[src/rtl/vga_pkg.sv]
// rtl/vga_pkg.sv - shared VGA timing, framebuffer geometry and host command types
package vga_pkg;

    localparam int H_START = 48;
    localparam int V_START = 33;
    localparam int FB_W    = 160;
    localparam int FB_H    = 120;
    localparam int ADDR_W  = 15;
    localparam int COLOR_W = 8;
    localparam int CMD_W   = 1 + ADDR_W + COLOR_W;

    typedef struct packed {
        logic               we;
        logic [ADDR_W-1:0]  addr;
        logic [COLOR_W-1:0] wdata;
    } host_cmd_t;

    // y*160 + x as (y<<7) + (y<<5) + x, so no multiplier is needed
    function automatic logic [ADDR_W-1:0] fb_addr_160(input logic [7:0] x, input logic [6:0] y);
        logic [ADDR_W-1:0] ye;
        ye = {8'b0, y};
        return (ye << 7) + (ye << 5) + {7'b0, x};
    endfunction

endpackage

[src/rtl/cmd_fifo.sv]
// rtl/cmd_fifo.sv - small power-of-two host command FIFO
module cmd_fifo #(
    parameter int DEPTH = 4,
    parameter int W     = 24
) (
    input  logic                   clk,
    input  logic                   rst,
    input  logic                   push,
    input  logic [W-1:0]           din,
    input  logic                   pop,
    output logic [W-1:0]           dout,
    output logic                   full,
    output logic                   empty,
    output logic [$clog2(DEPTH):0] count
);

    localparam int PW = $clog2(DEPTH);
    localparam logic [PW:0] DEPTH_CNT = (PW+1)'(DEPTH);

    logic [W-1:0]  mem [DEPTH];
    logic [PW-1:0] wr_ptr;
    logic [PW-1:0] rd_ptr;
    logic          push_ok;
    logic          pop_ok;

    assign push_ok = push && !full;
    assign pop_ok  = pop && !empty;
    assign full    = (count == DEPTH_CNT);
    assign empty   = (count == '0);
    assign dout    = mem[rd_ptr];

    // Entry storage needs no reset; only the pointers define validity
    always_ff @(posedge clk) begin
        if (push_ok) begin
            mem[wr_ptr] <= din;
        end
    end

    // Pointers wrap naturally because DEPTH is a power of two
    always_ff @(posedge clk or posedge rst) begin
        if (rst) begin
            wr_ptr <= '0;
            rd_ptr <= '0;
            count  <= '0;
        end else begin
            if (push_ok) wr_ptr <= wr_ptr + 1'b1;
            if (pop_ok)  rd_ptr <= rd_ptr + 1'b1;
            case ({push_ok, pop_ok})
                2'b10:   count <= count + 1'b1;
                2'b01:   count <= count - 1'b1;
                default: count <= count;
            endcase
        end
    end

endmodule

[src/rtl/fb_arbiter.sv]
// rtl/fb_arbiter.sv - single-port framebuffer arbiter between VGA scan-out and host
module fb_arbiter #(
    parameter int H_START    = vga_pkg::H_START,
    parameter int V_START    = vga_pkg::V_START,
    parameter int FB_W       = vga_pkg::FB_W,
    parameter int FB_H       = vga_pkg::FB_H,
    parameter int FIFO_DEPTH = 4
) (
    input  logic                        clk,
    input  logic                        rst,
    input  logic [9:0]                  col,
    input  logic [9:0]                  row,
    output logic [vga_pkg::COLOR_W-1:0] color,
    input  logic                        host_valid,
    output logic                        host_ready,
    input  logic                        host_we,
    input  logic [vga_pkg::ADDR_W-1:0]  host_addr,
    input  logic [vga_pkg::COLOR_W-1:0] host_wdata,
    output logic [vga_pkg::COLOR_W-1:0] host_rdata,
    output logic                        host_rvalid,
    output logic                        mem_en,
    output logic                        mem_we,
    output logic [vga_pkg::ADDR_W-1:0]  mem_addr,
    output logic [vga_pkg::COLOR_W-1:0] mem_wdata,
    input  logic [vga_pkg::COLOR_W-1:0] mem_rdata
);

    import vga_pkg::*;

    localparam int CNT_W = $clog2(FIFO_DEPTH) + 1;

    logic [9:0]        col_q;
    logic              init_q;
    logic              disp_q;
    logic              rd_pend;
    logic [9:0]        hx;
    logic [9:0]        vy;
    logic [7:0]        x;
    logic [6:0]        y;
    logic              visible;
    logic              slot;
    logic [ADDR_W-1:0] disp_addr;
    host_cmd_t         head;
    logic              fifo_full;
    logic              fifo_empty;
    logic [CNT_W-1:0]  fifo_count;
    logic              push;
    logic              pop;

    assign hx      = col - 10'(H_START);
    assign vy      = row - 10'(V_START);
    assign x       = 8'(hx >> 2);
    assign y       = 7'(vy >> 2);
    assign visible = (col >= 10'(H_START)) && (hx < 10'(FB_W * 4)) &&
                     (row >= 10'(V_START)) && (vy < 10'(FB_H * 4));

    // init_q keeps memory quiet for the first cycle after reset release
    assign slot = visible && (col != col_q) && !init_q;

    generate
        if (FB_W == 160) begin : g_shift_add
            assign disp_addr = fb_addr_160(x, y);
        end else begin : g_mul
            assign disp_addr = ADDR_W'(y * FB_W + x);
        end
    endgenerate

    assign host_ready = (fifo_count != CNT_W'(FIFO_DEPTH));
    assign push       = host_valid && !fifo_full;
    assign pop        = !slot && !fifo_empty && !init_q;

    cmd_fifo #(
        .DEPTH (FIFO_DEPTH),
        .W     (CMD_W)
    ) u_cmd_fifo (
        .clk   (clk),
        .rst   (rst),
        .push  (push),
        .din   ({host_we, host_addr, host_wdata}),
        .pop   (pop),
        .dout  (head),
        .full  (fifo_full),
        .empty (fifo_empty),
        .count (fifo_count)
    );

    // Display read wins the port; otherwise the FIFO head goes out
    always_comb begin
        mem_en    = 1'b0;
        mem_we    = 1'b0;
        mem_addr  = '0;
        mem_wdata = '0;
        if (slot) begin
            mem_en   = 1'b1;
            mem_addr = disp_addr;
        end else if (pop) begin
            mem_en    = 1'b1;
            mem_we    = head.we;
            mem_addr  = head.addr;
            mem_wdata = head.wdata;
        end
    end

    // Scan history, read-return tracking and the held pixel colour
    always_ff @(posedge clk or posedge rst) begin
        if (rst) begin
            col_q   <= '0;
            init_q  <= 1'b1;
            disp_q  <= 1'b0;
            rd_pend <= 1'b0;
            color   <= '0;
        end else begin
            col_q   <= col;
            init_q  <= 1'b0;
            disp_q  <= slot;
            rd_pend <= pop && !head.we;
            if (disp_q) begin
                color <= mem_rdata;
            end
        end
    end

    assign host_rvalid = rd_pend;
    assign host_rdata  = mem_rdata;

endmodule
[config.mk]
export PLATFORM = ihp-sg13g2
export DESIGN_NAME = fb_arbiter
export DESIGN_NICKNAME = d
export VERILOG_FILES = /design/src/rtl/vga_pkg.sv /design/src/rtl/cmd_fifo.sv /design/src/rtl/fb_arbiter.sv
export SDC_FILE = /design/constraint.sdc
export NUM_CORES = 1
export LEC_CHECK = 0
export BUFFER_PORTS_ARGS = -buffer_cell sg13g2_buf_2
export CAP_MARGIN = 20
export CORE_ASPECT_RATIO = 1.1
export CORE_MARGIN = 25
export CORE_UTILIZATION = 40
export DETAILED_ROUTE_END_ITERATION = 10
export PLACE_DENSITY = 0.72
export REMOVE_ABC_BUFFERS = 1
export SYNTH_ARGS = -nofsm -noshare
export SYNTH_HDL_FRONTEND = slang
export SYNTH_HIERARCHICAL = 1
export SYNTH_SLANG_ARGS = --single-unit
[constraint.sdc]
create_clock -name clk -period 5.5 [get_ports clk]
set_clock_uncertainty 0.1 [all_clocks]
set_input_delay 1.1 -clock clk [delete_from_list [all_inputs] [get_ports clk]]
set_output_delay 1.1 -clock clk [all_outputs]
set_load 0.005 [all_outputs]
# After elaboration in Yosys (flattened, before gate mapping)
# Memory sizes are Yosys's and may differ from the RTL's.
# Cells that the tools add are included.
[word_totals] reg_bits=28 ram_bits=96 elab_cells=55 n_memories=1
[classes] n_addsub=8 n_lt_le_gt_ge=4 n_eq_ne=5 n_mux=11 reduce_logical=18
[memory_table] memory="u_cmd_fifo.mem" words=4 word_bits=24 rd=1 rd_ports_with_merged_regs=0 wr=1 line="cmd_fifo.sv:20" text="logic [W-1:0] mem [DEPTH];"
[op_table] cell="$mux W15" count=2
[op_table] cell="$ge A10 B6 Y1 const B" count=2
[op_table] cell="$sub A10 B6 Y10 const B" count=2
[op_table] cell="$mux W8" count=2
[op_table] cell="$add A14 B12 Y15" count=1
[op_table] cell="$add A15 B8 Y15" count=1
[op_table] cell="$logic_and A1 B1 Y1" count=11
[op_table] cell="$lt A10 B10 Y1 const B" count=1
[op_table] cell="$lt A10 B9 Y1 const B" count=1
[op_table] cell="$ne A10 B10 Y1" count=1
[op_table] cell="$mux W1" count=6
[op_table] cell="$pmux W3 S2" count=1
[op_table] cell="$logic_not A1 Y1" count=5
[op_table] cell="$add A2 B1 Y2 const B" count=2
[op_table] cell="$add A3 B1 Y3 const B" count=1
[op_table] cell="$eq A3 B3 Y1 const B" count=1
[op_table] cell="$logic_not A3 Y1" count=1
[op_table] cell="$ne A3 B3 Y1 const B" count=1
[op_table] cell="$sub A3 B1 Y3 const B" count=1
[op_table] cell="$eq A2 B1 Y1 const B" count=1
[op_table] cell="$eq A2 B2 Y1 const B" count=1
[op_table] cell="$reduce_bool A2 Y1" count=1

# Longest topological paths before layout
# Gate-level depths: netlist of run 1.
[logic_depth] depth_word=13 depth_mapped=15 mapped_depth_nobuf=11

# Hierarchy
# Netlist of run 1, hierarchy kept.
[by_module_without_submodules] module="cmd_fifo" n_inst=1 cells_per_inst=279 area_per_inst_um2=8427.9 seq_area_each_um2=5045.8
[by_module_without_submodules] module="fb_arbiter" n_inst=1 cells_per_inst=303 area_per_inst_um2=3846.3 seq_area_each_um2=1028.8

# Worst setup path after synthesis of run 1
# Ideal clock, no wire load.
[synth_timing] kind="input-to-output" start="input port row[3]" end="output port mem_addr[13] in the netlist's numbering" arrival_ns=2.802 required_ns=4.300 path_slack_ns=1.498 stages=11 path_buffers=1 path_cell_list="buf_4 -> nor4_2 -> xnor2_1 -> a22oi_1 -> a21o_1 -> a221oi_1 -> o21ai_1 -> and2_1 -> o21ai_1 -> nand3b_1 -> o21ai_1"
[synth_via] elab_chain_cells=10
[synth_rtl] element="from (decl)" line="fb_arbiter.sv:12" text="input logic [9:0] row,"
[synth_rtl] element="branches (longest 9 deep; another with $add A14 B12 Y15)"
[synth_rtl] element="$mux W15 *" line="fb_arbiter.sv:93" text="if (slot) begin"
[synth_rtl] element="to (decl)" line="fb_arbiter.sv:23" text="output logic [vga_pkg::ADDR_W-1:0] mem_addr,"
# Mark *: on every way between the ends.

# Worst setup path after layout of run 1
[layout_timing] start="input port row[1]" end="output port mem_wdata[4] in the netlist's numbering"
[layout_via] elab_chain_cells=10
[layout_rtl] element="$sub A10 B6 Y10 or $ge A10 B6 Y1 (tied branches)" line="fb_arbiter.sv:51, fb_arbiter.sv:55"
[layout_rtl] element="$lt A10 B9 Y1 or $logic_and A1 B1 Y1 (tied branches)" line="fb_arbiter.sv:55, fb_arbiter.sv:54"
[layout_rtl] element="$logic_and A1 B1 Y1 *" line="fb_arbiter.sv:55" text="(row >= 10'(V_START)) && (vy < 10'(FB_H * 4));"
[layout_rtl] element="$logic_and A1 B1 Y1 * (2 in a row)" line="fb_arbiter.sv:58" text="assign slot = visible && (col != col_q) && !init_q;"
[layout_rtl] element="$logic_not A1 Y1" line="fb_arbiter.sv:70" text="assign pop = !slot && !fifo_empty && !init_q;"
[layout_rtl] element="$logic_and A1 B1 Y1 (2 in a row)" line="fb_arbiter.sv:70"
[layout_rtl] element="$mux W8" line="fb_arbiter.sv:96" text="end else if (pop) begin"
[layout_rtl] element="$mux W8 *" line="fb_arbiter.sv:93"
[layout_rtl] element="to (decl)" line="fb_arbiter.sv:24" text="output logic [vga_pkg::COLOR_W-1:0] mem_wdata,"
# Every way passes the cells marked *; elsewhere a longest branch is shown, timed or not.

==> impl_results.md, run 1 <==
* CP endpoint kind: primary output
* Max cap viols at 0
* Commonest non-fill, non-tap cells in the layout: dfrbpq_1, mux2_1, tiehi, buf_2, buf_1
* GRT Total Usage at 6.16%
* Via total after detailed routing at 4843
* CTS sink cnt at 124
* Initial antenna violation count at 0
* Most common cell on crit path: buf_1
* First-pass GRT wire length at 35900 um
* Critical Path Max Stage Delay at 0.26 ns
* FMAX at 223 MHz
* Cell Pwr Density at 269 mW/mm^2
* Starting Density at 40.6%
* Drt wl/cell at 28.0 um
* HP Class: reg2reg
* Commonest non-fill, non-tap cell in the layout: dfrbpq_1
* Crit Path Class: in2out
* Area grow syn2layout at 24.2%
* Post-synthesis cell type count at 35
* Fin crit share at 81.6%
* RSZ-0062 raised after global routing: false
* Slew headroom at 82.2%
* DRT iter0 DRCs at 185
* Crit Path Max Fanout at 8
* # IOs at 98
* H-tree depth at 5
* N_diodes at 0
* Max VDD drop at 2.97 mV
* DP HPWL at 18000 um
* Routed Antenna Nets at 0
* Outcome: finished with violations
* Mapped Area at 0.0123 mm^2
* WP data required at 4.30 ns
* Register bit total from synthesis at 124
* Setup Fix Bufs, Post-CTS at 0
* FILL cells at 1688
* Port Buffers at 97
* CP max-delay cell: nor4_2
* Worst-skew pair later-pin latency at 0.36 ns
* Post-synthesis sequential area ratio at 49.5%
* Post-synth top flop: dfrbpq_1
* Post-CTS Hold Fix Bufs at 0
* Pleak at 1040 nW
* Final Max Tran Viols at 0
* Register area at 0.00607 mm^2
* Cts bufs inserted at 49
* FP Rows at 48
* Failing checks: max-fanout violations
* Resized cells post-CTS at 0
* Max-fanout violation count at 1
* Final nets at 885
* Fin crit period at 4.49 ns
* Drt total wl at 23300 um
* Vias in the first global route at 5252
* Cells after Synth at 582
* Slew @ Worst Pin at 0.447 ns
* CP arrival at 3.29 ns
* Final setup viols at 0
* Layout cell share with drive strength beyond 1 at 19.6%
* Final hold violation count at 0
* Die Wd at 217 um
* Tap cells at 0
* Die area at 0.0507 mm^2
* Core region area at 0.0302 mm^2
* First-pass DRT Iterations at 4
* Largest net degree at the start of global routing at 17
* Area used by multi-input combinational logic at 0.00561 mm^2
* Hold_ws at 0.212 ns
* Die height at 234 um
* Delay-heaviest family, CP: simple AND/OR/NAND/NOR gates
* CP startpoint kind: input pin
* Yosys warnings at 4
* TritonCTS clock tree: built
* Worst path cell trace: buf_2, nor4_2, buf_1, nand2_1, nor2_1, nand3_1, o21ai_1, nand4_1, and2_1, buf_1, buf_1, and2_1, buf_2
* Power, Total at 0.00411 W
* Post-Syn Area per Cell at 21.1 um^2
* Max clock buf depth at 3
* Vias per cell at 5.82
* CTS root buffer: buf_8
* Reg clk slew, reported paths at 0.02 ns
* Final GP Congestion at 0.492
* Total gr overflow at 0
* TNS Setup at 0 ns
* Reg2reg setup slack at 3.17 ns
* Critical path buffers and inverters at 5
* # DRC at 0
[synth_stat cells (9+ instances only)]
| library cell | instances | area (um^2) |
|---|---|---|
| dfrbpq_1 | 124 | 6070 |
| mux2_1 | 98 | 1780 |
| o21ai_1 | 43 | 390 |
| buf_1 | 28 | 203 |
| nor2_1 | 25 | 181 |
| xnor2_1 | 25 | 363 |
| mux4_1 | 24 | 914 |
| nand3_1 | 23 | 209 |
| nand2_1 | 20 | 145 |
| inv_1 | 17 | 92.5 |
| and2_1 | 16 | 145 |
| a21oi_1 | 13 | 118 |
| xor2_1 | 13 | 189 |
| nor2b_1 | 12 | 109 |
| nor3_1 | 10 | 90.7 |
| a21o_1 | 9 | 114 |
| a221oi_1 | 9 | 131 |
| buf_8 | 9 | 212 |
[kinds of logic (layout without fill, tap and decap cells)]
family                 after synthesis  in the layout  share of synthesized area (%)
buffers and inverters               60            215                           4.72
flip-flops                         124            124                           49.5
AND/OR/NAND/NOR                    147            147                           11.2
AO/OA/AOI/OAI                       81             81                           6.75
other                                2             97                          0.118
XOR/XNOR                            38             38                           4.49
multiplexers                       130            130                           23.2
[stage by stage]
step                util [%]  cells  worst slack, ns  area (um^2)
floorplan                  -    636            0.980        12500
global placement        45.4    779             1.08        13700
detailed placement      45.4    779            0.991        13700
CTS                     50.5    832            0.967        15200
global route            50.5    832            0.747        15200
finish                  50.5    832             1.01        15200
[flip-flops by register name, summed over array words and instances (netlist names)]
| register | cells |
|---|---|
| u_cmd_fifo/mem | 96 |
| col_q | 10 |
| disp_q | 1 |
| u_cmd_fifo/wr_ptr | 2 |
| u_cmd_fifo/rd_ptr | 2 |
| color | 8 |
| init_q | 1 |
| u_cmd_fifo/count | 3 |
| host_rvalid | 1 |
[cell type report]
type                            instances  area share (%)
Clock buffer                           49            9.87
Clock inverter                          4           0.143
Inverter                               19           0.797
Multi-Input combinational cell        396            36.8
Sequential cell                       124            39.8
Tie cell                               97            4.62
Timing Repair Buffer                  143            7.96
[report_power, final]
part           internal [W]  switching (W)
Combinational      0.000614       0.000384
Clock              0.000862       0.000339
Sequential          0.00177       0.000141
[worst paths after layout]
check / endpoint / startpoint / cells after the start
worst max-delay path: mem_wdata[4] / row[1] / 13
worst min-delay path: color[4]$_DFFE_PP0P_ / color[4]$_DFFE_PP0P_ / 1
worst max register to register: u_cmd_fifo/mem[1][0]$_DFFE_PP_ / u_cmd_fifo/count[1]$_DFFE_PP0P_ / 8
worst min register to register: color[4]$_DFFE_PP0P_ / color[4]$_DFFE_PP0P_ / 1
max in group asynchronous: col_q[8]$_DFF_PP0_ / rst / 3
min in group asynchronous: host_rvalid$_DFF_PP0_ / rst / 2
[routing by layer]
| metal | share of wire (%) | wire length, um | GRT usage [%] | vias to the layer above |
|---|---|---|---|---|
| Metal3 | 42 | 9680 | 9.43 | 36 |
| Metal4 | 0.65 | 151 | 0 | 0 |
| Metal5 | 0 | 0 | 0 | - |
| Metal1 | - | - | - | 2615 |
| Metal2 | 58 | 13500 | 15.9 | 2192 |
No activity file was read; power rests on OpenSTA's default activity.
==> run 2, diff against run 1 <==
- PLACE_DENSITY: 0.72 -> 0.74
- clock period: 5.5 -> 3.8 ns (I/O delays scaled with it)
==> impl_results.md, run 2 (synthesized netlist as in run 1, its figures left out) <==
* Commonest non-fill, non-tap cells in the layout: dfrbpq_1, buf_2, mux2_1
* Sw frac at 21.1% (+0.054 points)
* Regs by FF count: u_cmd_fifo/mem: 96 flops, col_q: 10 flops, color: 8 flops
* Crit Path Class: in2out
* CTS root buffer: buf_8
* # DRC at 0 (unchanged)
* Core region area at 0.0302 mm^2 (unchanged)
* Final GP Congestion at 0.491 (-0.12%)
* Routed Antenna Nets at 0 (unchanged)
* Max cap viols at 0 (unchanged)
* Post-CTS Hold Fix Bufs at 0 (unchanged)
* Area grow syn2layout at 24.8%
* Outcome: finished with violations
* Die Wd at 217 um (unchanged)
* Initial antenna violation count at 0 (unchanged)
* Hold_sp: u_cmd_fifo/mem[3][9]$_DFFE_PP_
* Starting Density at 40.6% (unchanged)
* Drt total wl at 23700 um (+1.8%)
* Tap cells at 0 (unchanged)
* Crit Path Max Fanout at 5 (-3)
* Drt wl/cell at 28.2 um (+0.82%)
* RSZ-0062 raised after global routing: false
* Slew headroom at 81.5% (-0.68 points)
* FP Rows at 48 (unchanged)
* Final hold violation count at 0 (unchanged)
* Layout cell share with drive strength beyond 1 at 19.9% (+0.29 points)
* Vias in the first global route at 5267 (+0.29%)
* Max reg flops at 96 (unchanged)
* Failing checks: max-fanout violations
* First-pass GRT wire length at 36300 um (+1.1%)
* TritonCTS clock tree: built
* Reg clk slew, reported paths at 0.02 ns (about the same)
* Die area at 0.0507 mm^2 (unchanged)
* CP startpoint kind: input pin
* Final Max Tran Viols at 0 (unchanged)
* Die height at 234 um (unchanged)
* Resized cells post-CTS at 0 (unchanged)
* Via total after detailed routing at 4935 (+1.9%)
* Setup Fix Bufs, Post-CTS at 0 (unchanged)
* Final WS setup at 0.287 ns (-0.724 ns)
* Cell Pwr Density at 389 mW/mm^2 (+44%)
* DRT iter0 DRCs at 300 (+62%)
* Max VDD drop at 2.94 mV (-0.95%)
* Critical path buffers and inverters at 2 (-3)
* DP HPWL at 18200 um (+1.2%)
* Critical Path Max Stage Delay at 0.30 ns (+0.04 ns)
* CTS sink cnt at 124 (unchanged)
* R2r startpoint: u_cmd_fifo/count[0]$_DFFE_PP0P_
* N_diodes at 0 (unchanged)
* Commonest non-fill, non-tap cell in the layout: dfrbpq_1
* DP Worst Slack at 0.250 ns (-0.742 ns)
* FMAX at 285 MHz
* Cts bufs inserted at 49 (unchanged)
* Gate power share at 24.1% (-0.2 points)
* Port Buffers at 97 (unchanged)
* Max clock buf depth at 3 (unchanged)
* Slew @ Worst Pin at 0.464 ns (+0.0169 ns)
* Final setup viols at 0 (unchanged)
* Total gr overflow at 0 (unchanged)
* Largest net degree at the start of global routing at 17 (unchanged)
* Final nets at 893 (+0.90%)
* WP data required at 2.94 ns (-1.36 ns)
* CP arrival at 2.65 ns (-0.64 ns)
* Max-fanout violation count at 1 (unchanged)
* Clock power share at 29.3% (about the same)
* Hold_ws at 0.213 ns (+0.00101 ns)
* GRT Total Usage at 6.24% (+0.083 points)
* Sw Pwr at 0.00126 W (+45%)
* HP Class: reg2reg
* Largest register by flop count: u_cmd_fifo/mem
* Pleak at 1040 nW (+0.13%)
* Total internal power at 0.00470 W (+45%)
* Fin crit period at 3.51 ns
* Delay-heaviest family, CP: compound AO/OA/AOI/OAI gates
* CP max-delay cell: a221oi_1
* Vias per cell at 5.88 (+0.93%)
* # IOs at 98 (unchanged)
* Worst path cell trace: buf_2, nor4_2, xnor2_1, nor2_1, a221oi_1, a21oi_1, a221oi_1, and2_1, o21ai_1, nand3b_1, o21ai_1, buf_2
* Start point of the critical path: row[1]
* Fin crit share at 92.5%
* CP endpoint kind: primary output
* Worst-skew pair later-pin latency at 0.36 ns (about the same)
* H-tree depth at 5 (unchanged)
* Sequential share of power at 46.6% (+0.2 points)
* First-pass DRT Iterations at 4 (unchanged)
* Reg2reg setup slack at 1.56 ns (-1.61 ns)
## run 2: path summary, 6_finish.rpt
path / end / cells after the start
hold / removal: u_cmd_fifo/mem[3][9]$_DFFE_PP_ / 1
min in group asynchronous: disp_q$_DFF_PP0_ / 2
setup reg to reg: u_cmd_fifo/mem[2][13]$_DFFE_PP_ / 8
max in group asynchronous: color[3]$_DFFE_PP0P_ / 3
setup / recovery: mem_addr[13] / 12
hold reg to reg: u_cmd_fifo/mem[3][9]$_DFFE_PP_ / 1
## run 2: power by group through the flow
stage | registers, W | logic (W) | clock network [W]
global route | 0.00282 | 0.00156 | 0.00183
CTS | 0.00278 | 0.00145 | 0.00176
floorplan | 0.00277 | 0.00104 | 0
detailed placement | 0.00279 | 0.00144 | 0
finish | 0.00277 | 0.00143 | 0.00175
global placement | 0.00278 | 0.00143 | 0
## run 2: stage by stage
| step | power [W] | std cells | utilization [%] | TNS, ns | cell area, um^2 |
|---|---|---|---|---|---|
| 4_1_cts | 0.00600 | 840 | 50.7 | 0 | 15300 |
| 5_1_grt | 0.00621 | 840 | 50.7 | 0 | 15300 |
| 3_5_place_dp | 0.00424 | 787 | 45.6 | 0 | 13800 |
| 6_report | 0.00595 | 840 | 50.7 | 0 | 15300 |
| 3_3_place_gp | 0.00421 | 787 | 45.6 | 0 | 13800 |
| 2_1_floorplan | 0.00381 | 636 | - | -0.356 | 12500 |
## run 2: layout make-up
cell class | count | area (um^2)
clock buffer | 49 | 1500
clock inverter | 4 | 21.8
fill | 1664 | 14900
inverter | 19 | 122
multi-input combinational | 396 | 5610
sequential | 124 | 6070
tie | 97 | 704
timing repair buffer | 151 | 1280
## run 2: routing by layer
| layer | global-route usage [%] | wire [um] | vias to the layer above |
|---|---|---|---|
| Metal1 | - | - | 2640 |
| Metal4 | 0.00866 | 297 | 0 |
| Metal3 | 9.16 | 9620 | 57 |
| Metal5 | 0 | 0 | - |
| Metal2 | 16.7 | 13800 | 2238 |
## run 2: worst register-to-register path, stage delays in order (launching register included)
cell and delay [ns]:
dfrbpq_1 0.20, buf_1 0.14, nor3_2 0.12, nor2b_1 0.32, inv_4 0.08, nor4_2 0.40, buf_2 0.27, buf_1 0.28
mux2_1 0.22
